Note: the PDK is modified. The flow below ran on ASAP7 with modified .lib files, in which the cells' delays, pin capacitances and power were randomly rescaled. The results are therefore not those of the original ASAP7. The other PDK files (.lef, .gds, wire RC) are unchanged.

`src/rtl/ctrl_conv_seq.sv`:
```
// ctrl_conv_seq -- per-sample sequencer for the ring-buffer RAM address driver and MAC.
//
// Each accepted input sample runs this sequence:
//   INIT  : one ring-buffer init cycle at the current head.
//   LOAD  : load the coefficient pointer for the current phase and clear the MAC.
//   CALC  : address counting until the RAM driver reports conv_pass.
//   DRAIN : wait MAC_LAT cycles for the MAC pipeline to empty.
//   DONE  : present the result on res_vld/res_rdy. Go to the next phase (LOAD),
//           or advance the ring-buffer head and return to IDLE.
//
// Ports
//   clk, rst_n                  clock; synchronous active-low reset
//   seg_base, seg_top           ring segment bounds (head wraps from top to base)
//   coef_base, coef_stride      phase-0 coefficient pointer, per-phase increment
//   cfg_nphase                  branches per sample (0 behaves as 1)
//   sample_vld / sample_rdy     input sample handshake (ready only in IDLE)
//   conv_pass                   convolution pass finished (from RAM driver)
//   en_init, ringbuf_init       RAM driver init strobes (INIT)
//   coeff_load, mac_clr         coefficient load / MAC clear strobes (LOAD)
//   en_calc                     RAM driver count enable (CALC)
//   data_hptr, coef_ptr         current head address / current coefficient pointer
//   res_vld / res_rdy, res_phase result handshake and phase index
//   err                         sticky watchdog error
//
// Optional feature: define SEQ_TIMEOUT_EN to add a CALC watchdog. If conv_pass
// does not arrive within 2**TO_WIDTH-1 CALC cycles, err is set and the sample
// is abandoned. No result is produced and the head does not advance.
// Without the macro, CALC waits indefinitely and err is tied to 0.
//
// All outputs are registered. Each strobe is set on the transition into the
// state that owns it, so it stays aligned with state_q.

module ctrl_conv_seq #(
    parameter int ADDR_WIDTH = 12,
    parameter int PH_WIDTH   = 4,
    parameter int MAC_LAT    = 2,
    parameter int TO_WIDTH   = 10
) (
    input  logic                  clk,
    input  logic                  rst_n,
    input  logic [ADDR_WIDTH-1:0] seg_base,
    input  logic [ADDR_WIDTH-1:0] seg_top,
    input  logic [ADDR_WIDTH-1:0] coef_base,
    input  logic [ADDR_WIDTH-1:0] coef_stride,
    input  logic [PH_WIDTH-1:0]   cfg_nphase,
    input  logic                  sample_vld,
    output logic                  sample_rdy,
    input  logic                  conv_pass,
    output logic                  en_init,
    output logic                  ringbuf_init,
    output logic                  coeff_load,
    output logic                  en_calc,
    output logic [ADDR_WIDTH-1:0] data_hptr,
    output logic [ADDR_WIDTH-1:0] coef_ptr,
    output logic                  mac_clr,
    output logic                  res_vld,
    input  logic                  res_rdy,
    output logic [PH_WIDTH-1:0]   res_phase,
    output logic                  err
);

    if (MAC_LAT < 1 || TO_WIDTH < 2) begin : g_bad_cfg
        $error("ctrl_conv_seq: MAC_LAT must be >= 1 and TO_WIDTH >= 2");
    end

    localparam int LW = $clog2(MAC_LAT + 1);

    typedef enum logic [2:0] {
        S_IDLE, S_INIT, S_LOAD, S_CALC, S_DRAIN, S_DONE
    } state_e;

    state_e                state_q;
    logic [ADDR_WIDTH-1:0] hptr_q, coef_q;
    logic [PH_WIDTH-1:0]   phase_q;
    logic [LW-1:0]         lat_q;
    logic                  sample_rdy_q, en_init_q, ringbuf_init_q, coeff_load_q;
    logic                  en_calc_q, mac_clr_q, res_vld_q;

    // Head advance wraps only when the head sits exactly on seg_top. An
    // out-of-range head therefore keeps counting up until it passes seg_top.
    logic [ADDR_WIDTH-1:0] hptr_adv_d;
    logic [PH_WIDTH-1:0]   last_ph_d;
    assign hptr_adv_d = (hptr_q == seg_top) ? seg_base : hptr_q + 1'b1;
    assign last_ph_d  = (cfg_nphase == '0) ? '0 : cfg_nphase - 1'b1;

`ifdef SEQ_TIMEOUT_EN
    // The counter holds (CALC cycles - 1). Firing at 2**TO_WIDTH-2 means the
    // error is raised at the end of CALC cycle 2**TO_WIDTH-1.
    localparam logic [TO_WIDTH-1:0] TO_LAST = TO_WIDTH'((1 << TO_WIDTH) - 2);
    logic [TO_WIDTH-1:0] to_q;
    logic                err_q;
`endif

    always_ff @(posedge clk) begin
        if (!rst_n) begin
            state_q        <= S_IDLE;
            hptr_q         <= seg_base;
            coef_q         <= coef_base;
            phase_q        <= '0;
            lat_q          <= '0;
            sample_rdy_q   <= 1'b1;
            en_init_q      <= 1'b0;
            ringbuf_init_q <= 1'b0;
            coeff_load_q   <= 1'b0;
            en_calc_q      <= 1'b0;
            mac_clr_q      <= 1'b0;
            res_vld_q      <= 1'b0;
`ifdef SEQ_TIMEOUT_EN
            to_q           <= '0;
            err_q          <= 1'b0;
`endif
        end else begin
            // One-cycle strobes default low; the level outputs are handled per state.
            en_init_q      <= 1'b0;
            ringbuf_init_q <= 1'b0;
            coeff_load_q   <= 1'b0;
            mac_clr_q      <= 1'b0;
            case (state_q)
                S_IDLE: begin
                    if (sample_vld && sample_rdy_q) begin
                        state_q        <= S_INIT;
                        sample_rdy_q   <= 1'b0;
                        en_init_q      <= 1'b1;
                        ringbuf_init_q <= 1'b1;
                        phase_q        <= '0;
                        coef_q         <= coef_base;
                    end
                end
                S_INIT: begin
                    state_q      <= S_LOAD;
                    coeff_load_q <= 1'b1;
                    mac_clr_q    <= 1'b1;
                end
                S_LOAD: begin
                    state_q   <= S_CALC;
                    en_calc_q <= 1'b1;
`ifdef SEQ_TIMEOUT_EN
                    to_q      <= '0;
`endif
                end
                S_CALC: begin
                    if (conv_pass) begin
                        state_q   <= S_DRAIN;
                        en_calc_q <= 1'b0;
                        lat_q     <= LW'(MAC_LAT - 1);
                    end
`ifdef SEQ_TIMEOUT_EN
                    else if (to_q == TO_LAST) begin
                        state_q      <= S_IDLE;
                        en_calc_q    <= 1'b0;
                        sample_rdy_q <= 1'b1;
                        err_q        <= 1'b1;
                    end else begin
                        to_q <= to_q + 1'b1;
                    end
`endif
                end
                S_DRAIN: begin
                    if (lat_q == '0) begin
                        state_q   <= S_DONE;
                        res_vld_q <= 1'b1;
                    end else begin
                        lat_q <= lat_q - 1'b1;
                    end
                end
                S_DONE: begin
                    if (res_rdy) begin
                        res_vld_q <= 1'b0;
                        if (phase_q == last_ph_d) begin
                            state_q      <= S_IDLE;
                            sample_rdy_q <= 1'b1;
                            hptr_q       <= hptr_adv_d;
                        end else begin
                            state_q      <= S_LOAD;
                            phase_q      <= phase_q + 1'b1;
                            coef_q       <= coef_q + coef_stride;
                            coeff_load_q <= 1'b1;
                            mac_clr_q    <= 1'b1;
                        end
                    end
                end
                default: begin
                    state_q      <= S_IDLE;
                    sample_rdy_q <= 1'b1;
                    en_calc_q    <= 1'b0;
                    res_vld_q    <= 1'b0;
                end
            endcase
        end
    end

    assign sample_rdy   = sample_rdy_q;
    assign en_init      = en_init_q;
    assign ringbuf_init = ringbuf_init_q;
    assign coeff_load   = coeff_load_q;
    assign en_calc      = en_calc_q;
    assign mac_clr      = mac_clr_q;
    assign res_vld      = res_vld_q;
    assign res_phase    = phase_q;
    assign data_hptr    = hptr_q;
    assign coef_ptr     = coef_q;
`ifdef SEQ_TIMEOUT_EN
    assign err          = err_q;
`else
    assign err          = 1'b0;
`endif

endmodule

```
`config.mk`:
```
export PLATFORM = asap7
export DESIGN_NAME = ctrl_conv_seq
export DESIGN_NICKNAME = d
export VERILOG_FILES = /design/src/rtl/ctrl_conv_seq.sv
export SDC_FILE = /design/constraint.sdc
export NUM_CORES = 1
export LEC_CHECK = 0
export BC_NLDM_LIB_FILES = /design/modified/asap7sc7p5t_AO_RVT_FF_nldm_211120.lib /design/modified/asap7sc7p5t_INVBUF_RVT_FF_nldm_220122.lib /design/modified/asap7sc7p5t_OA_RVT_FF_nldm_211120.lib /design/modified/asap7sc7p5t_SIMPLE_RVT_FF_nldm_211120.lib /design/modified/asap7sc7p5t_SEQ_RVT_FF_nldm_220123.lib
export CAP_MARGIN = 20
export CORE_ASPECT_RATIO = 0.5
export CORE_MARGIN = 1
export CORE_UTILIZATION = 52
export CORNER = BC
export CTS_CLUSTER_SIZE = 10
export DETAILED_ROUTE_END_ITERATION = 6
export DONT_BUFFER_PORTS = 1
export PLACE_DENSITY = 0.7
export SYNTH_ARGS = -nofsm -noshare
export SYNTH_HDL_FRONTEND = slang
export SYNTH_SLANG_ARGS = --single-unit
```
`constraint.sdc`:
```
# times in ps, capacitances in fF
create_clock -name clk -period 430 [get_ports clk]
set_input_delay 21.5 -clock clk [delete_from_list [all_inputs] [get_ports clk]]
set_output_delay 21.5 -clock clk [all_outputs]
set_load 2 [all_outputs]
```
`asap7_excerpts/config.mk`:
```
# From asap7/config.mk (excerpt)
# A value set with ?= is a default, which the design's own settings replace.
export DONT_USE_CELLS          = *x1p*_ASAP7* *xp*_ASAP7*
export DONT_USE_CELLS          += SDF* ICG*
export IO_PLACER_H             ?= M4
export IO_PLACER_V             ?= M5
export PLACE_DENSITY ?= 0.60
export MIN_ROUTING_LAYER       ?= M2
export MIN_CLK_ROUTING_LAYER   ?= M4
export MAX_ROUTING_LAYER       ?= M7
```
`asap7_excerpts/tech.lef`:
```
# From asap7/lef/asap7_tech_1x_201209.lef (excerpt)
LAYER M1
  TYPE ROUTING ;
  DIRECTION VERTICAL ;
  PITCH 0.036 ;
  WIDTH 0.018 ;
END M1
LAYER M2
  TYPE ROUTING ;
  DIRECTION HORIZONTAL ;
  WIDTH 0.018 ;
  PITCH 0.045 0.036 ;
END M2
LAYER M3
  TYPE ROUTING ;
  DIRECTION VERTICAL ;
  PITCH 0.036 ;
  WIDTH 0.018 ;
END M3
LAYER M4
  TYPE ROUTING ;
  DIRECTION HORIZONTAL ;
  PITCH 0.048 ;
  WIDTH 0.024 ;
END M4
LAYER M5
  TYPE ROUTING ;
  DIRECTION VERTICAL ;
  PITCH 0.048 ;
  WIDTH 0.024 ;
END M5
LAYER M6
  TYPE ROUTING ;
  DIRECTION HORIZONTAL ;
  PITCH 0.064 ;
  WIDTH 0.032 ;
END M6
LAYER M7
  TYPE ROUTING ;
  DIRECTION VERTICAL ;
  PITCH 0.064 ;
  WIDTH 0.032 ;
  TYPE ROUTING ;
  DIRECTION VERTICAL ;
END M7
# From asap7/lef/asap7sc7p5t_28_R_1x_220121a.lef (excerpt)
SITE asap7sc7p5t
  CLASS CORE ;
  SIZE 0.054 BY 0.270 ;
END asap7sc7p5t
```
`asap7_excerpts/setRC.tcl`:
```
# From asap7/setRC.tcl (excerpt)
# kohm/um and fF/um, for estimates until the routed wires are extracted.
set_layer_rc -layer M2 -resistance 4.62311E-02 -capacitance 1.84542E-01
set_layer_rc -layer M3 -resistance 3.63251E-02 -capacitance 1.53955E-01
set_layer_rc -layer M4 -resistance 2.03083E-02 -capacitance 1.89434E-01
set_layer_rc -layer M5 -resistance 1.93005E-02 -capacitance 1.71593E-01
set_layer_rc -layer M6 -resistance 1.18619E-02 -capacitance 1.76146E-01
set_layer_rc -layer M7 -resistance 1.25311E-02 -capacitance 1.47030E-01
set_wire_rc -signal -resistance 3.23151E-02 -capacitance 1.73323E-01
set_wire_rc -clock -resistance 5.13971E-02 -capacitance 1.44549E-01
```
`asap7_excerpts/modified/cells.lib`:
```
/* Modified .lib (not the original ASAP7 values) */
/* Excerpt of the modified library that the flow read. It holds, for a selection of cell families,
   the type with the most total area after synthesis of run 1. Some cells of the worst setup path
   after layout of run 1 are included. Some of that path's arcs have their delay table, with only
   the index points near the path's slews and loads. Where several tables fit an arc's edges, the
   slowest sets its delay; tables that set no delay on this path are left out. The other tables are
   samples, cut to their first index points. All files have the units and conditions of the first.
   Everything else is left out. */
/* /design/modified/asap7sc7p5t_AO_RVT_FF_nldm_211120.lib (modified) */
library (asap7sc7p5t_AO_RVT_FF_nldm_211120) {
  delay_model : table_lookup;
  capacitive_load_unit (1,ff);
  leakage_power_unit : "1pW";
  time_unit : "1ps";
  voltage_unit : "1V";
  nom_voltage : 0.77;
  lu_table_template (delay_template_7x7_x1) {
    variable_1 : input_net_transition;
    variable_2 : total_output_net_capacitance;
  }
  power_lut_template (power_template_7x7_x1) {
    variable_1 : input_transition_time;
    variable_2 : total_output_net_capacitance;
  }
  cell (AO21x1_ASAP7_75t_R) {
    area : 0.08748;
    leakage_power () {
      value : 132.864;
    }
    pin (Y) {
      direction : output;
      function : "(A1 * A2) + (B)";
      timing () {
        related_pin : "B";
        timing_sense : positive_unate;
        timing_type : combinational;
        when : "(!A1 * A2)";
        cell_rise (delay_template_7x7_x1) {
          index_1 ("5, 10, 20");
          index_2 ("0.72, 1.44");
          values ( \
            "9.41213, 11.3547", \
            "10.7669, 12.6839", \
            "12.6975, 14.6542" \
          );
        }
      }
      internal_power () {
        related_pin : "B";
        when : "(!A1 * !A2)";
        rise_power (power_template_7x7_x1) {
          index_1 ("5, 10");
          index_2 ("0.72, 1.44");
          values ( \
            "0.129546, 0.13564", \
            "0.123325, 0.12834" \
          );
        }
      }
    }
    pin (A1) {
      direction : input;
      capacitance : 0.669609;
      rise_capacitance : 0.669609;
      fall_capacitance : 0.660525;
    }
    pin (A2) {
      direction : input;
      capacitance : 0.684907;
      rise_capacitance : 0.684907;
      fall_capacitance : 0.684721;
    }
    pin (B) {
      direction : input;
      capacitance : 0.68522;
      rise_capacitance : 0.676963;
      fall_capacitance : 0.68522;
    }
  }
  cell (AO22x1_ASAP7_75t_R) {
    area : 0.13122;
    pin (Y) {
      direction : output;
      function : "(A1 * A2) + (B1 * B2)";
      timing () {
        related_pin : "B1";
        timing_sense : positive_unate;
        timing_type : combinational;
        when : "(!A1 * A2 * B2)";
        cell_rise (delay_template_7x7_x1) {
          index_1 ("5, 10");
          index_2 ("0.72, 1.44");
          values ( \
            "13.6711, 15.954", \
            "14.5014, 16.7799" \
          );
        }
      }
    }
    pin (A1) {
      direction : input;
      capacitance : 0.448331;
      rise_capacitance : 0.448331;
      fall_capacitance : 0.448078;
    }
    pin (A2) {
      direction : input;
      capacitance : 0.48718;
      rise_capacitance : 0.481199;
      fall_capacitance : 0.48718;
    }
    pin (B1) {
      direction : input;
      capacitance : 0.474645;
      rise_capacitance : 0.474645;
      fall_capacitance : 0.469038;
    }
    pin (B2) {
      direction : input;
      capacitance : 0.503419;
      rise_capacitance : 0.503419;
      fall_capacitance : 0.502796;
    }
  }
}
/* /design/modified/asap7sc7p5t_INVBUF_RVT_FF_nldm_220122.lib (modified) */
library (asap7sc7p5t_INVBUF_RVT_FF_nldm_211120) {
  lu_table_template (delay_template_7x7_x1) {
    variable_1 : input_net_transition;
    variable_2 : total_output_net_capacitance;
  }
  cell (BUFx2_ASAP7_75t_R) {
    area : 0.0729;
    leakage_power () {
      value : 116.551;
    }
    pin (Y) {
      direction : output;
      function : "A";
      timing () {
        related_pin : "A";
        timing_sense : positive_unate;
        timing_type : combinational;
        cell_rise (delay_template_7x7_x1) {
          index_1 ("5, 10, 20");
          index_2 ("1.44, 2.88");
          values ( \
            "14.2446, 16.8118", \
            "15.9563, 18.5169", \
            "18.9895, 21.5342" \
          );
        }
      }
    }
    pin (A) {
      direction : input;
      capacitance : 0.646287;
      rise_capacitance : 0.646287;
      fall_capacitance : 0.645911;
    }
  }
  cell (INVx1_ASAP7_75t_R) {
    area : 0.04374;
    leakage_power () {
      value : 41.7487;
    }
    pin (Y) {
      direction : output;
      function : "!A";
      timing () {
        related_pin : "A";
        timing_sense : negative_unate;
        timing_type : combinational;
        cell_rise (delay_template_7x7_x1) {
          index_1 ("10, 20, 40");
          index_2 ("2.88, 5.76");
          values ( \
            "9.69291, 15.5446", \
            "12.3772, 18.232", \
            "16.5093, 23.5686" \
          );
        }
      }
    }
    pin (A) {
      direction : input;
      capacitance : 0.731576;
      rise_capacitance : 0.731535;
      fall_capacitance : 0.731576;
    }
  }
}
/* /design/modified/asap7sc7p5t_OA_RVT_FF_nldm_211120.lib (modified) */
library (asap7sc7p5t_OA_RVT_FF_nldm_211120) {
  lu_table_template (delay_template_7x7_x1) {
    variable_1 : input_net_transition;
    variable_2 : total_output_net_capacitance;
  }
  cell (OA21x2_ASAP7_75t_R) {
    area : 0.10206;
    leakage_power () {
      value : 235.602;
    }
    pin (Y) {
      direction : output;
      function : "(A1 * B) + (A2 * B)";
      timing () {
        related_pin : "A1";
        timing_sense : positive_unate;
        timing_type : combinational;
        cell_rise (delay_template_7x7_x1) {
          index_1 ("5, 10, 20");
          index_2 ("1.44, 2.88, 5.76");
          values ( \
            "14.3599, 16.6833, 20.6631", \
            "15.7017, 18.0256, 22.0023", \
            "18.2743, 20.5743, 24.5429" \
          );
        }
      }
    }
    pin (A1) {
      direction : input;
      capacitance : 0.556521;
      rise_capacitance : 0.549108;
      fall_capacitance : 0.556521;
    }
    pin (A2) {
      direction : input;
      capacitance : 0.583641;
      rise_capacitance : 0.583641;
      fall_capacitance : 0.583579;
    }
    pin (B) {
      direction : input;
      capacitance : 0.572689;
      rise_capacitance : 0.572689;
      fall_capacitance : 0.566327;
    }
  }
}
/* /design/modified/asap7sc7p5t_SIMPLE_RVT_FF_nldm_211120.lib (modified) */
library (asap7sc7p5t_SIMPLE_RVT_FF_nldm_250407) {
  lu_table_template (delay_template_7x7) {
    variable_1 : input_net_transition;
    variable_2 : total_output_net_capacitance;
  }
  power_lut_template (power_template_7x7) {
    variable_1 : input_transition_time;
    variable_2 : total_output_net_capacitance;
  }
  cell (AND2x2_ASAP7_75t_R) {
    area : 0.08748;
    pin (Y) {
      direction : output;
      function : "(A * B)";
      timing () {
        related_pin : "B";
        timing_sense : positive_unate;
        timing_type : combinational;
        cell_rise (delay_template_7x7) {
          index_1 ("20, 40, 80");
          index_2 ("11.52, 23.04");
          values ( \
            "37.7861, 55.1117", \
            "42.0241, 59.3836", \
            "47.2603, 64.6833" \
          );
        }
      }
    }
    pin (A) {
      direction : input;
      capacitance : 0.554216;
      rise_capacitance : 0.554216;
      fall_capacitance : 0.543151;
    }
    pin (B) {
      direction : input;
      capacitance : 0.565471;
      rise_capacitance : 0.564616;
      fall_capacitance : 0.565471;
    }
  }
  cell (AND3x1_ASAP7_75t_R) {
    area : 0.08748;
    cell_leakage_power : 163.14;
    leakage_power () {
      value : 163.14;
    }
    pin (Y) {
      direction : output;
      function : "(A * B * C)";
      timing () {
        related_pin : "C";
        timing_sense : positive_unate;
        timing_type : combinational;
        cell_rise (delay_template_7x7) {
          index_1 ("20, 40, 80");
          index_2 ("0.72, 1.44, 2.88, 5.76, 11.52");
          values ( \
            "21.4729, 24.4211, 29.4684, 38.5156, 55.7578", \
            "23.4246, 26.4551, 31.5881, 40.7751, 58.0982", \
            "26.4471, 29.5567, 34.7309, 43.9801, 61.4189" \
          );
        }
      }
    }
    pin (A) {
      direction : input;
      capacitance : 0.640256;
      rise_capacitance : 0.639374;
      fall_capacitance : 0.640256;
    }
    pin (B) {
      direction : input;
      capacitance : 0.600198;
      rise_capacitance : 0.600198;
      fall_capacitance : 0.58925;
    }
    pin (C) {
      direction : input;
      capacitance : 0.632509;
      rise_capacitance : 0.632509;
      fall_capacitance : 0.620808;
    }
  }
  cell (MAJx2_ASAP7_75t_R) {
    area : 0.13122;
    cell_leakage_power : 262.118;
    leakage_power () {
      value : 262.118;
    }
    pin (Y) {
      direction : output;
      function : "(A * B) + (A * C) + (B * C)";
      timing () {
        related_pin : "A";
        timing_sense : positive_unate;
        timing_type : combinational;
        cell_rise (delay_template_7x7) {
          index_1 ("5, 10");
          index_2 ("1.44, 2.88");
          values ( \
            "12.057, 13.9224", \
            "13.1049, 14.9674" \
          );
        }
      }
    }
    pin (A) {
      direction : input;
      capacitance : 0.561076;
      rise_capacitance : 0.561076;
      fall_capacitance : 0.560816;
    }
    pin (B) {
      direction : input;
      capacitance : 1.06309;
      rise_capacitance : 1.0537;
      fall_capacitance : 1.06309;
    }
    pin (C) {
      direction : input;
      capacitance : 0.915501;
      rise_capacitance : 0.913334;
      fall_capacitance : 0.915501;
    }
  }
  cell (NAND2x1_ASAP7_75t_R) {
    area : 0.08748;
    cell_leakage_power : 197.892;
    leakage_power () {
      value : 197.892;
    }
    pin (Y) {
      direction : output;
      function : "(!A) + (!B)";
      timing () {
        related_pin : "A";
        timing_sense : negative_unate;
        timing_type : combinational;
        cell_rise (delay_template_7x7) {
          index_1 ("5, 10, 20");
          index_2 ("0.72, 1.44");
          values ( \
            "5.50601, 6.92761", \
            "6.66973, 8.09982", \
            "8.72895, 10.4305" \
          );
        }
      }
    }
    pin (A) {
      direction : input;
      capacitance : 1.2732;
      rise_capacitance : 1.2732;
      fall_capacitance : 1.23347;
    }
    pin (B) {
      direction : input;
      capacitance : 1.27505;
      rise_capacitance : 1.27315;
      fall_capacitance : 1.27505;
    }
  }
  cell (NOR2x1_ASAP7_75t_R) {
    area : 0.08748;
    cell_leakage_power : 102.755;
    leakage_power () {
      value : 102.755;
    }
    pin (Y) {
      direction : output;
      function : "(!A * !B)";
      timing () {
        related_pin : "A";
        timing_sense : negative_unate;
        timing_type : combinational;
        cell_rise (delay_template_7x7) {
          index_1 ("5, 10, 20");
          index_2 ("0.72, 1.44");
          values ( \
            "4.46188, 5.70414", \
            "5.26333, 6.54524", \
            "6.29585, 7.82425" \
          );
        }
      }
    }
    pin (A) {
      direction : input;
      capacitance : 0.958707;
      rise_capacitance : 0.92642;
      fall_capacitance : 0.958707;
    }
    pin (B) {
      direction : input;
      capacitance : 0.971687;
      rise_capacitance : 0.971687;
      fall_capacitance : 0.969962;
    }
  }
  cell (OR3x1_ASAP7_75t_R) {
    area : 0.08748;
    cell_leakage_power : 165.271;
    leakage_power () {
      value : 165.271;
    }
    pin (Y) {
      direction : output;
      function : "(A) + (B) + (C)";
      timing () {
        related_pin : "A";
        timing_sense : positive_unate;
        timing_type : combinational;
        cell_rise (delay_template_7x7) {
          index_1 ("5, 10");
          index_2 ("0.72, 1.44, 2.88");
          values ( \
            "8.68741, 10.4975, 13.8902", \
            "9.91121, 11.7236, 15.1229" \
          );
        }
      }
    }
    pin (A) {
      direction : input;
      capacitance : 0.647158;
      rise_capacitance : 0.647158;
      fall_capacitance : 0.645942;
    }
    pin (B) {
      direction : input;
      capacitance : 0.607055;
      rise_capacitance : 0.595445;
      fall_capacitance : 0.607055;
    }
    pin (C) {
      direction : input;
      capacitance : 0.639805;
      rise_capacitance : 0.626831;
      fall_capacitance : 0.639805;
    }
  }
  cell (TIELOx1_ASAP7_75t_R) {
    area : 0.04374;
    cell_leakage_power : 2.76148;
    leakage_power () {
      value : 2.76148;
    }
    pin (L) {
      direction : output;
      function : "0";
    }
  }
  cell (XNOR2x2_ASAP7_75t_R) {
    area : 0.16038;
    cell_leakage_power : 245.44;
    leakage_power () {
      value : 245.44;
    }
    pin (Y) {
      direction : output;
      function : "(A * B) + (!A * !B)";
      timing () {
        related_pin : "A";
        timing_sense : non_unate;
        timing_type : combinational;
        cell_rise (delay_template_7x7) {
          index_1 ("5, 10");
          index_2 ("1.44, 2.88, 5.76");
          values ( \
            "21.15, 23.4628, 27.615", \
            "22.3285, 24.6468, 28.7948" \
          );
        }
      }
      internal_power () {
        related_pin : "B";
        rise_power (power_template_7x7) {
          index_1 ("5, 10");
          index_2 ("1.44, 2.88, 5.76");
          values ( \
            "1.10188, 1.11927, 1.13403", \
            "1.09136, 1.10771, 1.12337" \
          );
        }
      }
    }
    pin (A) {
      direction : input;
      capacitance : 1.20129;
      rise_capacitance : 1.19417;
      fall_capacitance : 1.20129;
    }
    pin (B) {
      direction : input;
      capacitance : 1.12592;
      rise_capacitance : 1.12592;
      fall_capacitance : 1.01922;
    }
  }
}
/* /design/modified/asap7sc7p5t_SEQ_RVT_FF_nldm_220123.lib (modified) */
library (asap7sc7p5t_SEQ_RVT_FF_nldm_220123) {
  lu_table_template (delay_template_7x7) {
    variable_1 : input_net_transition;
    variable_2 : total_output_net_capacitance;
  }
  power_lut_template (passive_power_template_7x1) {
    variable_1 : input_transition_time;
  }
  cell (DFFHQNx1_ASAP7_75t_R) {
    area : 0.2916;
    leakage_power () {
      value : 296.875;
    }
    pin (QN) {
      direction : output;
      function : "IQN";
      timing () {
        related_pin : "CLK";
        timing_sense : non_unate;
        timing_type : rising_edge;
        cell_fall (delay_template_7x7) {
          index_1 ("10, 20");
          index_2 ("2.88, 5.76, 11.52, 23.04");
          values ( \
            "26.7189, 32.2115, 41.3645, 58.2742", \
            "28.399, 33.8934, 43.0652, 59.9569" \
          );
        }
      }
    }
    pin (CLK) {
      direction : input;
      capacitance : 0.448929;
      rise_capacitance : 0.445006;
      fall_capacitance : 0.448929;
      internal_power () {
        when : "(!D * !QN)";
        fall_power (passive_power_template_7x1) {
          index_1 ("5, 10");
          values ( \
            "0.737237, 0.731286" \
          );
        }
      }
    }
    pin (D) {
      direction : input;
      capacitance : 0.534361;
      rise_capacitance : 0.534361;
      fall_capacitance : 0.53256;
    }
    ff (IQN,IQNN) {
      clocked_on : "CLK";
      next_state : "!D";
    }
  }
}
```
The following results are with the modified .lib, not the original.
## Word-level counts from Yosys, hierarchy flattened

Cells that the tools add are included.

- Word-level logic and storage cells: 94
- Input bits: 57
- Output and inout port bits: 36
- Flip-flop bits (word level): 38

- Reductions and logical operators: 18
- Muxes and demuxes: 37
- Add/subtract/negate cells: 5
- Bitwise logic cells: 3
- Equal/unequal tests: 21

Operator list:

| cell | count |
|---|---|
| 2-to-1 mux 12 bit | 9 |
| case mux 12 bit (2 select lines) | 1 |
| case mux 3 bit (6 select lines) | 1 |
| 2-to-1 mux 4 bit | 4 |
| AND reduction 4 bit | 4 |
| != test 2 bit (second input constant) | 7 |
| adder 12 x 1 -> 12 bit (second input constant) | 1 |
| adder 12 bit | 1 |
| == test 12 bit | 1 |
| 2-to-1 mux 3 bit | 4 |
| OR reduction 4 bit | 3 |
| 2-to-1 mux 1 bit | 9 |
| != test 3 bit (second input constant) | 3 |
| case mux 1 bit (3 select lines) | 3 |
| AND reduction 3 bit | 3 |
| case mux 4 bit (2 select lines) | 1 |
| == test 3 x 2 -> 1 bit (second input constant) | 2 |
| == test 3 bit (second input constant) | 2 |
| 2-to-1 mux 2 bit | 3 |
| != test 2 x 1 -> 1 bit (second input constant) | 3 |
| adder 4 x 1 -> 4 bit (second input constant) | 1 |
| == test 4 bit | 1 |
| zero test 4 bit | 1 |
| case mux 2 bit (2 select lines) | 1 |
| other kinds (11) | 15 |

## Logic depth before layout (Yosys ltp)

Gate-level depths: netlist of run 1.

- Depth after elaboration: 7
- Gate-level depth with buffers: 11
- Depth with buffers taken out: 11

## Worst setup path after synthesis of run 1

No wires, ideal clock.

- Path kind: reg-to-reg
- Start: register phase_q[1] (netlist: res_phase[1])
- End: register coef_q[4] (netlist: coef_ptr[4])
- Arrival time: 199.7 ps
- Period minus slack after synthesis: 209.2 ps
- Buffers on the path: 2
- Path slack: 220.8 ps
- Setup time: 9.5 ps
- Data required time: 420.5 ps
- Cell stages (with the launch flop): 11
- Path through: DFFHQNx1 > BUFx4f > AO22x1 > AO21x2 > AOI211x1 > AND5x2 > NOR2x2 > OR2x6 > BUFx12f > OA211x2 > AOI21x1

- Longest elaborated chain between the ends: 3

Ends and longest elaborated chain:

| element | RTL line | text |
|---|---|---|
| from (decl) | 74 | `logic [PH_WIDTH-1:0] phase_q;` |
| from (signal assigned) | 175 | `phase_q <= phase_q + 1'b1;` |
| == test 4 bit | 169 | `if (phase_q == last_ph_d) begin` |
| != test 3 bit (no line) | -- |  |
| AND reduction 4 bit (no line) | -- |  |
| to (signal assigned) | 98 | `coef_q <= coef_base;` |
| to (signal assigned) | 126 | `coef_q <= coef_base;` |
| to (signal assigned) | 176 | `coef_q <= coef_q + coef_stride;` |
| to (decl) | 73 | `logic [ADDR_WIDTH-1:0] hptr_q, coef_q;` |

No other way between the ends.
A chain may end at the register's enable or synchronous reset.

## Final worst setup path of run 1

- Start: register state_q[2]
- End: register coef_q[0] (netlist: coef_ptr[0])

- Longest elaborated chain between the ends: 3
- Elaborated cells between the ends (all ways): 9
- Those cells by class: 5 x eq/ne; 2 x mux; 2 x reduce/logical

Ends and longest elaborated chain:

| element | RTL line | text |
|---|---|---|
| from (decl) | 72 | `state_e state_q;` |
| from (signal assigned) | 96 | `state_q <= S_IDLE;` |
| from (signal assigned) | 121 | `state_q <= S_INIT;` |
| from (signal assigned) | 130 | `state_q <= S_LOAD;` |
| == test 3 bit / zero test 3 bit (equally long branches) | 118 | `case (state_q)` |
| != test 3 x 1 -> 1 bit (no line) (tied with other cells) | -- |  |
| AND reduction 4 bit (no line) / 2-to-1 mux 12 bit (equally long branches) | -- |  |

Parallel ways exist; a longest one is shown, timed or not.

## Cells and area after synthesis of run 1, for the excerpt's cell types

Instances and area:

| library cell | count | area of all instances (sq um) |
|---|---|---|
| DFFHQNx1 | 38 | 11.081 |
| XNOR2x2 | 26 | 4.170 |
| AO21x1 | 28 | 2.449 |
| INVx1 | 55 | 2.406 |
| NAND2x1 | 27 | 2.362 |
| OA21x2 | 22 | 2.245 |
| AND3x1 | 17 | 1.487 |
| NOR2x1 | 16 | 1.400 |
| OR3x1 | 15 | 1.312 |
| AND2x2 | 12 | 1.050 |
| AO22x1 | 8 | 1.050 |
| MAJx2 | 8 | 1.050 |
| BUFx2 | 14 | 1.021 |
| TIELOx1 | 1 | 0.044 |
| types not in the excerpt (32) | 110 | 14.420 |
| all cells | 397 | 47.545 |

## Slew, load and delay along the final worst setup path of run 1

Extracted parasitics: loads include the wires, and delays are computed at the effective capacitance, not at the whole load.

- Path kind: reg-to-reg
- Launch clock arrival: 45.7 ps

Arc by arc:

| library cell | timing arc | edges | input wire delay (ps) | input slew (ps) | fanout | load (fF) | cell delay (ps) |
|---|---|---|---|---|---|---|---|
| DFFHQNx1 | CLK->QN | rise->fall | 0.0 | 16.9 | 11 | 8.52 | 37.5 |
| INVx1 | A->Y | fall->rise | 0.6 | 33.5 | 5 | 4.12 | 17.9 |
| AND3x1 | C->Y | rise->rise | 0.2 | 24.9 | 8 | 8.49 | 46.6 |
| AND2x2 | B->Y | rise->rise | 1.3 | 63.7 | 18 | 17.99 | 53.2 |
| AND3x1 | C->Y | rise->rise | 2.2 | 69.6 | 1 | 0.96 | 26.7 |
| AO21x1 | B->Y | rise->rise | 0.1 | 12.7 | 1 | 0.80 | 11.5 |
| AO22x1 | B1->Y | rise->rise | 0.1 | 8.6 | 1 | 0.87 | 14.7 |
| BUFx2 | A->Y | rise->rise | 0.1 | 9.0 | 1 | 0.68 | 14.3 |

- Arrival time: 272.6 ps
- Data required time: 471.6 ps
- Path slack: 199.0 ps

The following results are with the modified .lib, not the original.
==> results of run 1 <==
Yosys cell counts (2+ instances only):
master     n
AOI211x1   2
AOI221x1   2
BUFx4f     3
AO32x1     2
MAJx2      8
NAND2x1   27
AOI22x1    8
AO31x2     2
OR2x2      6
AO22x1     8
XOR2x2     2
BUFx6f     2
OR5x1      2
OR4x1      5
DFFHQNx1  38
XNOR2x2   26
OAI22x1    2
AO221x1    4
OR3x1     15
OAI21x1   14
OA21x2    22
AO21x1    28
AO211x2    3
OA211x2   18
BUFx2     14
AND4x1     4
INVx1     55
AND3x1    17
NOR2x1    16
AOI21x1   14
AND2x2    12
BUFx3      2
path summary, 6_finish.rpt:
path / from / end / cells past startpoint
setup / recovery: state_q[2]$_SDFFE_PN0P_ / coef_ptr[0]$_DFFE_PP_ / 7
hold / removal: conv_pass / lat_q[0]$_SDFFE_PN0P_ / 3
setup reg to reg: state_q[2]$_SDFFE_PN0P_ / coef_ptr[0]$_DFFE_PP_ / 7
hold reg to reg: coef_ptr[10]$_DFFE_PP_ / coef_ptr[10]$_DFFE_PP_ / 1
flip-flops by register name, summed over array words and instances (netlist names):
signal and flops:
coef_ptr 12, res_phase 4, sample_rdy 1, lat_q 2, ringbuf_init 1, mac_clr 1, res_vld 1, data_hptr 12
state_q 3, en_calc 1
layout by cell type, fill, tap and decap left out, types with 3 or more instances in the layout:
cell      netlist  layout
OAI21x1        14      14
BUFx4           0       5
MAJx2           8       8
OA211x2        18      18
NAND2x1        27      27
DFFHQNx1       38      38
AO221x1         4       4
AO21x1         28      28
OR2x2           6       6
BUFx2          14      45
AND4x1          4       4
AOI21x1        14      14
AND3x1         17      17
AO211x2         3       3
NOR2x1         16      16
OR3x1          15      15
AND2x2         12      12
INVx1          55      55
AO22x1          8       8
AOI22x1         8       8
XNOR2x2        26      26
OR4x1           5       5
OA21x2         22      22
cell type report:
type	count	area (um2)	area share, %
inverter	56	2.46	4.86
tie	1	0.0437	0.0863
multi-input combinational	279	31.7	62.6
clock buffer	7	0.700	1.38
sequential	38	11.1	21.9
tap	48	1.40	2.76
clock inverter	1	0.0583	0.115
timing repair buffer	44	3.21	6.33
cells by family (layout without fill, tap and decap cells):
logic type | Yosys count | after routing | share of synthesized area [%]
AO/OA/AOI/OAI | 132 | 132 | 33.1
XOR/XNOR | 28 | 28 | 9.44
adder cells (fa/ha/maj) | 9 | 9 | 2.64
buffers and inverters | 79 | 108 | 9.84
flip-flops | 38 | 38 | 23.3
other | 1 | 1 | 0.0920
AND/OR/NAND/NOR | 110 | 110 | 21.6
worst max-delay path, cell delays in order (launching register included):
cell and delay, ps:
DFFHQNx1 37, INVx1 18, AND3x1 47, AND2x2 53, AND3x1 27, AO21x1 11, AO22x1 15, BUFx2 14
power by group:
part | internal [mW] | leakage (nW) | total (mW) | switching [mW]
logic | 0.197 | 47.8 | 0.410 | 0.213
registers | 0.196 | 11.5 | 0.245 | 0.0492
clock network | 0.0277 | 0.741 | 0.0699 | 0.0422
total | 0.421 | 60.0 | 0.725 | 0.304
per-layer routing:
| layer | GRT usage (%) | share of wire [%] | vias to the layer above |
|---|---|---|---|
| M1 | - | - | 1428 |
| M2 | 17.3 | 37 | 1945 |
| M3 | 16.8 | 45 | 223 |
| M4 | 4.48 | 12 | 64 |
| M5 | 3.15 | 5.7 | 0 |
| M6 | 0 | 0 | 0 |
| M7 | 0 | 0 | - |
metrics by stage:
stage	utilization [%]	setup slack [ps]	power [mW]	area [um2]	hold slack, ps
6_report	58.2	199	0.725	50.7	1.91
3_5_place_dp	53.6	201	0.645	46.7	21.9
5_1_grt	58.2	193	0.749	50.7	0.350
4_1_cts	58.1	201	0.726	50.6	0.0134
2_1_floorplan	-	221	0.630	47.5	22.7
3_3_place_gp	53.6	206	0.641	46.7	21.7
==> report_table.html, run 1 <==
<table>
<tr><th>Metric</th><th>Value</th></tr>
<tr><th colspan="2">Drt</th></tr>
<tr><td>Vias/cell</td><td>7.72</td></tr>
<tr><td>Post-detailed-route count of antenna-violating nets</td><td>0</td></tr>
<tr><td>Number of violations reported at the end of detailed-routing iteration 0</td><td>37</td></tr>
<tr><td>DRC violation count after routing</td><td>0</td></tr>
<tr><td>M2 WL</td><td>354 um</td></tr>
<tr><td>Final wirelength</td><td>963 um</td></tr>
<tr><td>Wire length on M3</td><td>438 um</td></tr>
<tr><td>Length of the first detailed-routing pass in iterations</td><td>4</td></tr>
<tr><td>Total via count after detailed routing</td><td>3660</td></tr>
<tr><td>Routed WL per cell</td><td>2.03 um</td></tr>
<tr><td>M4 wire length</td><td>114 um</td></tr>
<tr><th colspan="2">Timing</th></tr>
<tr><td>Final-report setup violation count</td><td>0</td></tr>
<tr><td>RSZ-0062 raised after global routing</td><td>no</td></tr>
<tr><td>Count of final hold-check violations</td><td>0</td></tr>
<tr><td>Part of the cycle the worst path needs</td><td>53.7%</td></tr>
<tr><td>Number of slew-limit violations in the final report</td><td>0</td></tr>
<tr><td>Setup TNS Final</td><td>0 ps</td></tr>
<tr><td>Actual slew at the worst max-slew pin</td><td>96.8 ps</td></tr>
<tr><td>Final clock skew</td><td>2.58 ps</td></tr>
<tr><td>Min cycle time layout</td><td>231 ps</td></tr>
<tr><td>Upper clock frequency limit</td><td>4330 MHz</td></tr>
<tr><td>Headroom to the max-slew limit</td><td>69.7%</td></tr>
<tr><th colspan="2">Worst setup path</th></tr>
<tr><td>Critical Path Source Type</td><td>register</td></tr>
<tr><td>Worst Path Required</td><td>472 ps</td></tr>
<tr><td>Critical Path End Type</td><td>register</td></tr>
<tr><td>Slack of the worst reg-to-reg path</td><td>199 ps</td></tr>
<tr><td>Max FO, Critical Path</td><td>18</td></tr>
<tr><td>Arrival time at the worst endpoint</td><td>273 ps</td></tr>
<tr><td>Critical path type</td><td>register to register</td></tr>
<tr><th colspan="2">Logic synthesis</th></tr>
<tr><td>Post-synth cell types</td><td>46</td></tr>
<tr><td>Synthesis warning total</td><td>1</td></tr>
<tr><td>Most frequently used flop master after synthesis</td><td>DFFHQNx1</td></tr>
<tr><td>Proportion of netlist area held by the largest area contributor</td><td>23.3%</td></tr>
<tr><td>Post-synth top area cell</td><td>DFFHQNx1</td></tr>
<tr><td>Number of instances in the synthesized netlist</td><td>397</td></tr>
<tr><td>Post-synth ARST share</td><td>0%</td></tr>
<tr><td>Synth area leaders</td><td>DFFHQNx1 23%, XNOR2x2 8.8%, AO21x1 5.2%, INVx1 5.1%, NAND2x1 5.0%</td></tr>
<tr><td>Synthesized net count</td><td>455</td></tr>
<tr><td>Total of flip-flops plus latches after synthesis</td><td>38</td></tr>
<tr><td>Synthesized cell area</td><td>47.5 um2</td></tr>
<tr><td>Average cell area after synthesis</td><td>0.120 um2</td></tr>
<tr><td>Sequential area share after synthesis</td><td>23.3%</td></tr>
<tr><th colspan="2">Clocking</th></tr>
<tr><td>Clock Sinks</td><td>38</td></tr>
<tr><td>Number of buffers added by the clock tree synthesis step</td><td>5</td></tr>
<tr><td>Clk Latency, worst-skew pair</td><td>47 ps</td></tr>
<tr><td>Clock transition at path regs</td><td>18 ps</td></tr>
<tr><td>Post-CTS Setup Inserts</td><td>0</td></tr>
<tr><td>TritonCTS clock tree</td><td>done</td></tr>
<tr><td>Number of gates resized after CTS</td><td>0</td></tr>
<tr><td>Maximum root-to-sink buffer count</td><td>2</td></tr>
<tr><td>Count of hold-fix buffers inserted at cts</td><td>43</td></tr>
<tr><td>Total number of H-tree levels</td><td>2</td></tr>
<tr><td>Clock root buffer</td><td>BUFx4</td></tr>
<tr><th colspan="2">Floorplanning</th></tr>
<tr><td>Total number of placement rows</td><td>24</td></tr>
<tr><td>Initial Util</td><td>54.6%</td></tr>
<tr><td>Horizontal extent of the die</td><td>15.5 um</td></tr>
<tr><td>Die area</td><td>136 um2</td></tr>
<tr><td>Number of top-level design ports</td><td>93</td></tr>
<tr><td>Core footprint</td><td>87.1 um2</td></tr>
<tr><td>Y dimension of the die</td><td>8.76 um</td></tr>
<tr><th colspan="2">Cells and area</th></tr>
<tr><td>Number of nets in the finished design</td><td>483</td></tr>
<tr><td>Number of diodes added for antenna fixing</td><td>0</td></tr>
<tr><td>Signed area change from the synthesized netlist to the final layout</td><td>6.62%</td></tr>
<tr><td>Number of filler instances in the final layout</td><td>446</td></tr>
<tr><td>Number of non-filler instances in the completed layout</td><td>474</td></tr>
<tr><td>Proportion of layout cells with a drive suffix above 1</td><td>37.6%</td></tr>
<tr><th colspan="2">Placed design</th></tr>
<tr><td>Cell total after placement</td><td>422</td></tr>
<tr><td>HPWL after detailed placement</td><td>726 um</td></tr>
<tr><td>Count of port buffers added during placement</td><td>0</td></tr>
<tr><td>Routability Congestion</td><td>0.576</td></tr>
<tr><th colspan="2">Power</th></tr>
<tr><td>Worst voltage drop across the vdd grid</td><td>3.18 mV</td></tr>
<tr><td>Power density over cell area</td><td>14300 nW/um2</td></tr>
<tr><td>Leakage</td><td>60.0 nW</td></tr>
<tr><th colspan="2">Global routing</th></tr>
<tr><td>Overall overflow remaining after global route</td><td>0</td></tr>
<tr><td>Vias in the first global route</td><td>3447</td></tr>
<tr><td>Global-route wire length before repair</td><td>1.55 mm</td></tr>
<tr><td>Pin count of the biggest net entering global routing</td><td>31</td></tr>
<tr><td>Global Route Usage Sum</td><td>8.56%</td></tr>
<tr><th colspan="2">Hold path</th></tr>
<tr><td>Worst hold path type</td><td>input port to register</td></tr>
<tr><th colspan="2">Flow run</th></tr>
<tr><td>Number of violations of the max-capacitance limit</td><td>0</td></tr>
<tr><th colspan="2">Run status</th></tr>
<tr><td>Status</td><td>finished clean</td></tr>
</table>
Note: power is estimated with default switching activity, not from simulation.
==> inputs of run 2 (changes only) <==
Settings changed: ABC_AREA from default to 1, PLACE_DENSITY 0.7 to 0.72.
Clock period 430 ps to 190 ps, I/O delays scaled along.
The following results are with the modified .lib, not the original.
==> report_table.html, run 2 <==
<table>
<tr><th>Metric</th><th>Value</th></tr>
<tr><th colspan="2">Run status</th></tr>
<tr><td>Status</td><td>finished clean</td></tr>
<tr><th colspan="2">Logic synthesis</th></tr>
<tr><td>Post-synth cell types</td><td>30</td></tr>
<tr><td>Cell with the most instances after synthesis</td><td>NOR2x1</td></tr>
<tr><td>Share of synthesized cell area in and, or, nand and nor gates</td><td>47.2%</td></tr>
<tr><td>Synth area leaders</td><td>NOR2x1 25%, DFFHQNx1 20%, NAND2x1 7.5%, INVx1 6.1%, NOR3x1 5.5%</td></tr>
<tr><td>Most used standard cells in the synthesized netlist</td><td>157 x NOR2x1, 77 x INVx1, 47 x NAND2x1</td></tr>
<tr><td>Synthesis warning total</td><td>1</td></tr>
<tr><td>Post-synth ARST share</td><td>0%</td></tr>
<tr><td>Average cell area after synthesis</td><td>0.110 um2</td></tr>
<tr><td>Post-synth top area cell</td><td>NOR2x1</td></tr>
<tr><td>Dominant combinational cell family by area after synthesis</td><td>simple AND/OR/NAND/NOR gates</td></tr>
<tr><td>Synthesized-area fraction occupied by adder cells</td><td>0.609%</td></tr>
<tr><td>Proportion of netlist area held by the largest area contributor</td><td>24.9%</td></tr>
<tr><td>Number of instances in the synthesized netlist</td><td>499</td></tr>
<tr><td>Most frequently used flop master after synthesis</td><td>DFFHQNx1</td></tr>
<tr><td>Sequential area share after synthesis</td><td>20.1%</td></tr>
<tr><td>Total of flip-flops plus latches after synthesis</td><td>38</td></tr>
<tr><td>Synthesized net count</td><td>557</td></tr>
<tr><td>Xor and xnor fraction of the mapped netlist area</td><td>8.15%</td></tr>
<tr><td>Compound-Gate Fraction of Synth Area</td><td>15.2%</td></tr>
<tr><td>Synthesized cell area</td><td>55.1 um2</td></tr>
<tr><th colspan="2">Drt</th></tr>
<tr><td>Post-detailed-route count of antenna-violating nets</td><td>0</td></tr>
<tr><td>Length of the first detailed-routing pass in iterations</td><td>3</td></tr>
<tr><td>Number of violations reported at the end of detailed-routing iteration 0</td><td>61</td></tr>
<tr><td>Total via count after detailed routing</td><td>3920</td></tr>
<tr><td>Vias/cell</td><td>6.16</td></tr>
<tr><td>Routed WL per cell</td><td>1.57 um</td></tr>
<tr><td>DRC violation count after routing</td><td>0</td></tr>
<tr><td>Final wirelength</td><td>998 um</td></tr>
<tr><th colspan="2">Worst setup path</th></tr>
<tr><td>Worst Path Required</td><td>232 ps</td></tr>
<tr><td>Crit path largest cell delay</td><td>33 ps</td></tr>
<tr><td>Worst reg2reg endpoint</td><td>data_hptr[1]$_DFFE_PP_</td></tr>
<tr><td>Sum of buffers and inverters on the critical path</td><td>3</td></tr>
<tr><td>Critical Path End Type</td><td>register</td></tr>
<tr><td>Worst flop-to-flop path startpoint</td><td>data_hptr[8]$_DFFE_PP_</td></tr>
<tr><td>Slack of the worst reg-to-reg path</td><td>7 ps</td></tr>
<tr><td>Most frequent cell on the critical path</td><td>NOR2x1</td></tr>
<tr><td>Arrival time at the worst endpoint</td><td>225 ps</td></tr>
<tr><td>Worst reg-to-reg path cell count</td><td>12</td></tr>
<tr><td>Critical path type</td><td>register to register</td></tr>
<tr><td>Max FO, Critical Path</td><td>6</td></tr>
<tr><td>Sequence of cells on the critical path</td><td>XNOR2x2 -&gt; NOR2x1 -&gt; NAND3x1 -&gt; NOR3x1 -&gt; NOR2x1 -&gt; BUFx3 -&gt; NOR2x1 -&gt; BUFx2 -&gt; AOI21x1 -&gt; BUFx2 -&gt; NOR2x1 -&gt; NOR2x1</td></tr>
<tr><td>Critical Path Source Type</td><td>register</td></tr>
<tr><td>Slowest CP cell</td><td>DFFHQNx1</td></tr>
<tr><td>Family of cells with the greatest summed delay on the critical path</td><td>simple AND/OR/NAND/NOR gates</td></tr>
<tr><th colspan="2">Cells and area</th></tr>
<tr><td>Signed area change from the synthesized netlist to the final layout</td><td>14.2%</td></tr>
<tr><td>Proportion of layout cells with a drive suffix above 1</td><td>30.8%</td></tr>
<tr><td>Share of the core filled with cells in the final layout</td><td>61.7%</td></tr>
<tr><td>Number of nets in the finished design</td><td>641</td></tr>
<tr><td>Number of filler instances in the final layout</td><td>545</td></tr>
<tr><td>Summed area of non-filler cells in the final layout</td><td>62.9 um2</td></tr>
<tr><td>Leading cell types in the layout, fill and taps excluded</td><td>157 x NOR2x1, 82 x BUFx2, 76 x INVx1</td></tr>
<tr><td>Number of diodes added for antenna fixing</td><td>0</td></tr>
<tr><td>Number of non-filler instances in the completed layout</td><td>636</td></tr>
<tr><td>Most common library cell in the layout ignoring fill and taps</td><td>NOR2x1</td></tr>
<tr><th colspan="2">Clocking</th></tr>
<tr><td>Clock Sinks</td><td>38</td></tr>
<tr><td>Clk Latency, worst-skew pair</td><td>46 ps</td></tr>
<tr><td>Clock transition at path regs</td><td>18 ps</td></tr>
<tr><td>Total number of H-tree levels</td><td>2</td></tr>
<tr><td>Maximum root-to-sink buffer count</td><td>2</td></tr>
<tr><td>TritonCTS clock tree</td><td>done</td></tr>
<tr><td>Number of buffers added by the clock tree synthesis step</td><td>5</td></tr>
<tr><td>Clock root buffer</td><td>BUFx4</td></tr>
<tr><th colspan="2">Power</th></tr>
<tr><td>Worst voltage drop across the vdd grid</td><td>8.10 mV</td></tr>
<tr><td>Power, Total</td><td>1.81 mW</td></tr>
<tr><td>Leakage</td><td>76.2 nW</td></tr>
<tr><td>Power density over cell area</td><td>28700 nW/um2</td></tr>
<tr><th colspan="2">Timing</th></tr>
<tr><td>Actual slew at the worst max-slew pin</td><td>52.2 ps</td></tr>
<tr><td>Setup TNS Final</td><td>0 ps</td></tr>
<tr><td>Count of final hold-check violations</td><td>0</td></tr>
<tr><td>RSZ-0062 raised after global routing</td><td>no</td></tr>
<tr><td>Final clock skew</td><td>2.34 ps</td></tr>
<tr><td>Final-report setup violation count</td><td>0</td></tr>
<tr><td>Upper clock frequency limit</td><td>5460 MHz</td></tr>
<tr><td>Part of the cycle the worst path needs</td><td>96.3%</td></tr>
<tr><td>Number of slew-limit violations in the final report</td><td>0</td></tr>
<tr><td>Worst hold margin</td><td>2.18 ps</td></tr>
<tr><td>Headroom to the max-slew limit</td><td>83.7%</td></tr>
<tr><td>Setup slack after layout</td><td>6.97 ps</td></tr>
<tr><td>Min cycle time layout</td><td>183 ps</td></tr>
<tr><th colspan="2">Hold path</th></tr>
<tr><td>HP Start</td><td>coef_stride[0]</td></tr>
<tr><td>Worst hold path type</td><td>input port to register</td></tr>
<tr><td>Worst Hold Depth</td><td>6</td></tr>
<tr><td>Endpoint with the worst hold slack</td><td>coef_ptr[0]$_DFFE_PP_</td></tr>
<tr><th colspan="2">Placed design</th></tr>
<tr><td>Count of port buffers added during placement</td><td>0</td></tr>
<tr><td>Routability Congestion</td><td>0.568</td></tr>
<tr><td>Cell Area, Placed</td><td>56.2 um2</td></tr>
<tr><td>Placement-stage worst setup slack</td><td>21.0 ps</td></tr>
<tr><td>HPWL after detailed placement</td><td>811 um</td></tr>
<tr><td>Cell total after placement</td><td>547</td></tr>
<tr><th colspan="2">Global routing</th></tr>
<tr><td>Overall overflow remaining after global route</td><td>0</td></tr>
<tr><td>Global-route wire length before repair</td><td>1.68 mm</td></tr>
<tr><td>Vias in the first global route</td><td>3880</td></tr>
<tr><td>Global Route Usage Sum</td><td>8.24%</td></tr>
<tr><td>Pin count of the biggest net entering global routing</td><td>13</td></tr>
<tr><th colspan="2">Flow run</th></tr>
<tr><td>Number of violations of the max-capacitance limit</td><td>0</td></tr>
<tr><th colspan="2">Floorplanning</th></tr>
<tr><td>Number of top-level design ports</td><td>93</td></tr>
<tr><td>Total number of placement rows</td><td>26</td></tr>
<tr><td>Initial Util</td><td>54.0%</td></tr>
<tr><td>Y dimension of the die</td><td>9.28 um</td></tr>
<tr><td>Horizontal extent of the die</td><td>16.6 um</td></tr>
<tr><td>Die area</td><td>154 um2</td></tr>
<tr><td>Core footprint</td><td>102 um2</td></tr>
</table>
[run 2: changes by cell type in the layout (fill, tap and decap cells not counted), sizes merged, moves of 16 or more]
cell   before  now
AO21       29    9
BUF        51   95
INV        57   83
NAND2      27   55
NOR2       17  171
NOR3        0   19
OA211      18    2
OR3        16    0
XNOR2      26   10
XOR2        2   18
[run 2: cells by family after synthesis]
family	Yosys count
flip-flops	38
AND/OR/NAND/NOR	263
adder cells (fa/ha/maj)	2
other	1
XOR/XNOR	28
AO/OA/AOI/OAI	74
buffers and inverters	93
[run 2: tightest hold or removal path, delay by kind of cell]
family | cells | cell delay (ps)
AND/OR/NAND/NOR | 4 | 20
buffers and inverters | 1 | 14
AO/OA/AOI/OAI | 1 | 11
[run 2: report_power, final]
| part | switching (mW) | leakage, nW | internal (mW) |
|---|---|---|---|
| sequential | 0.0972 | 11.6 | 0.446 |
| combinational | 0.697 | 63.9 | 0.412 |
| clock | 0.0927 | 0.741 | 0.0627 |
[run 2: how the worst max path moves through the flow]
stage                         startpoint  slack, ps  cells after the start                 endpoint
3_5_place_dp     state_q[0]$_SDFFE_PN0P_         21                      9    coef_ptr[9]$_DFFE_PP_
2_1_floorplan    state_q[0]$_SDFFE_PN0P_         25                      9    coef_ptr[4]$_DFFE_PP_
3_3_place_gp     state_q[0]$_SDFFE_PN0P_         24                      9    coef_ptr[9]$_DFFE_PP_
5_1_grt           data_hptr[2]$_DFFE_PP_        0.6                     16  data_hptr[11]$_DFFE_PP_
4_1_cts        res_phase[0]$_SDFFE_PN0P_          1                     13   data_hptr[0]$_DFFE_PP_
6_report          data_hptr[8]$_DFFE_PP_          7                     12   data_hptr[1]$_DFFE_PP_
[run 2: layer usage]
layer | routed length, um | global-route usage (%) | vias to the layer above
M1 | - | - | 1679
M2 | 381 | 17.2 | 1987
M3 | 456 | 16.1 | 193
M4 | 105 | 4.15 | 61
M5 | 54 | 2.69 | 0
M6 | 0 | 0 | 0
M7 | 0 | 0 | -
[run 2: what timing repair did]
action / 4_1_cts / 5_1_grt
setup buffers: 0 / 0
setup endpoints to repair: 0 / 1
hold buffers: 80 / 1
endpoints found under the hold margin: 37 / 1
resized for setup: 0 / 2
[run 2: area by class of cell]
class	count	area (um2)	share of cell area, %
multi-input cells	367	39.2	62.3
flip-flops and latches	38	11.1	17.6
repair buffers	88	6.66	10.6
inverters	82	3.69	5.86
well taps	52	1.52	2.41
clock buffers	7	0.700	1.11
clock inverters	1	0.0583	0.0927
tie cells	1	0.0437	0.0695
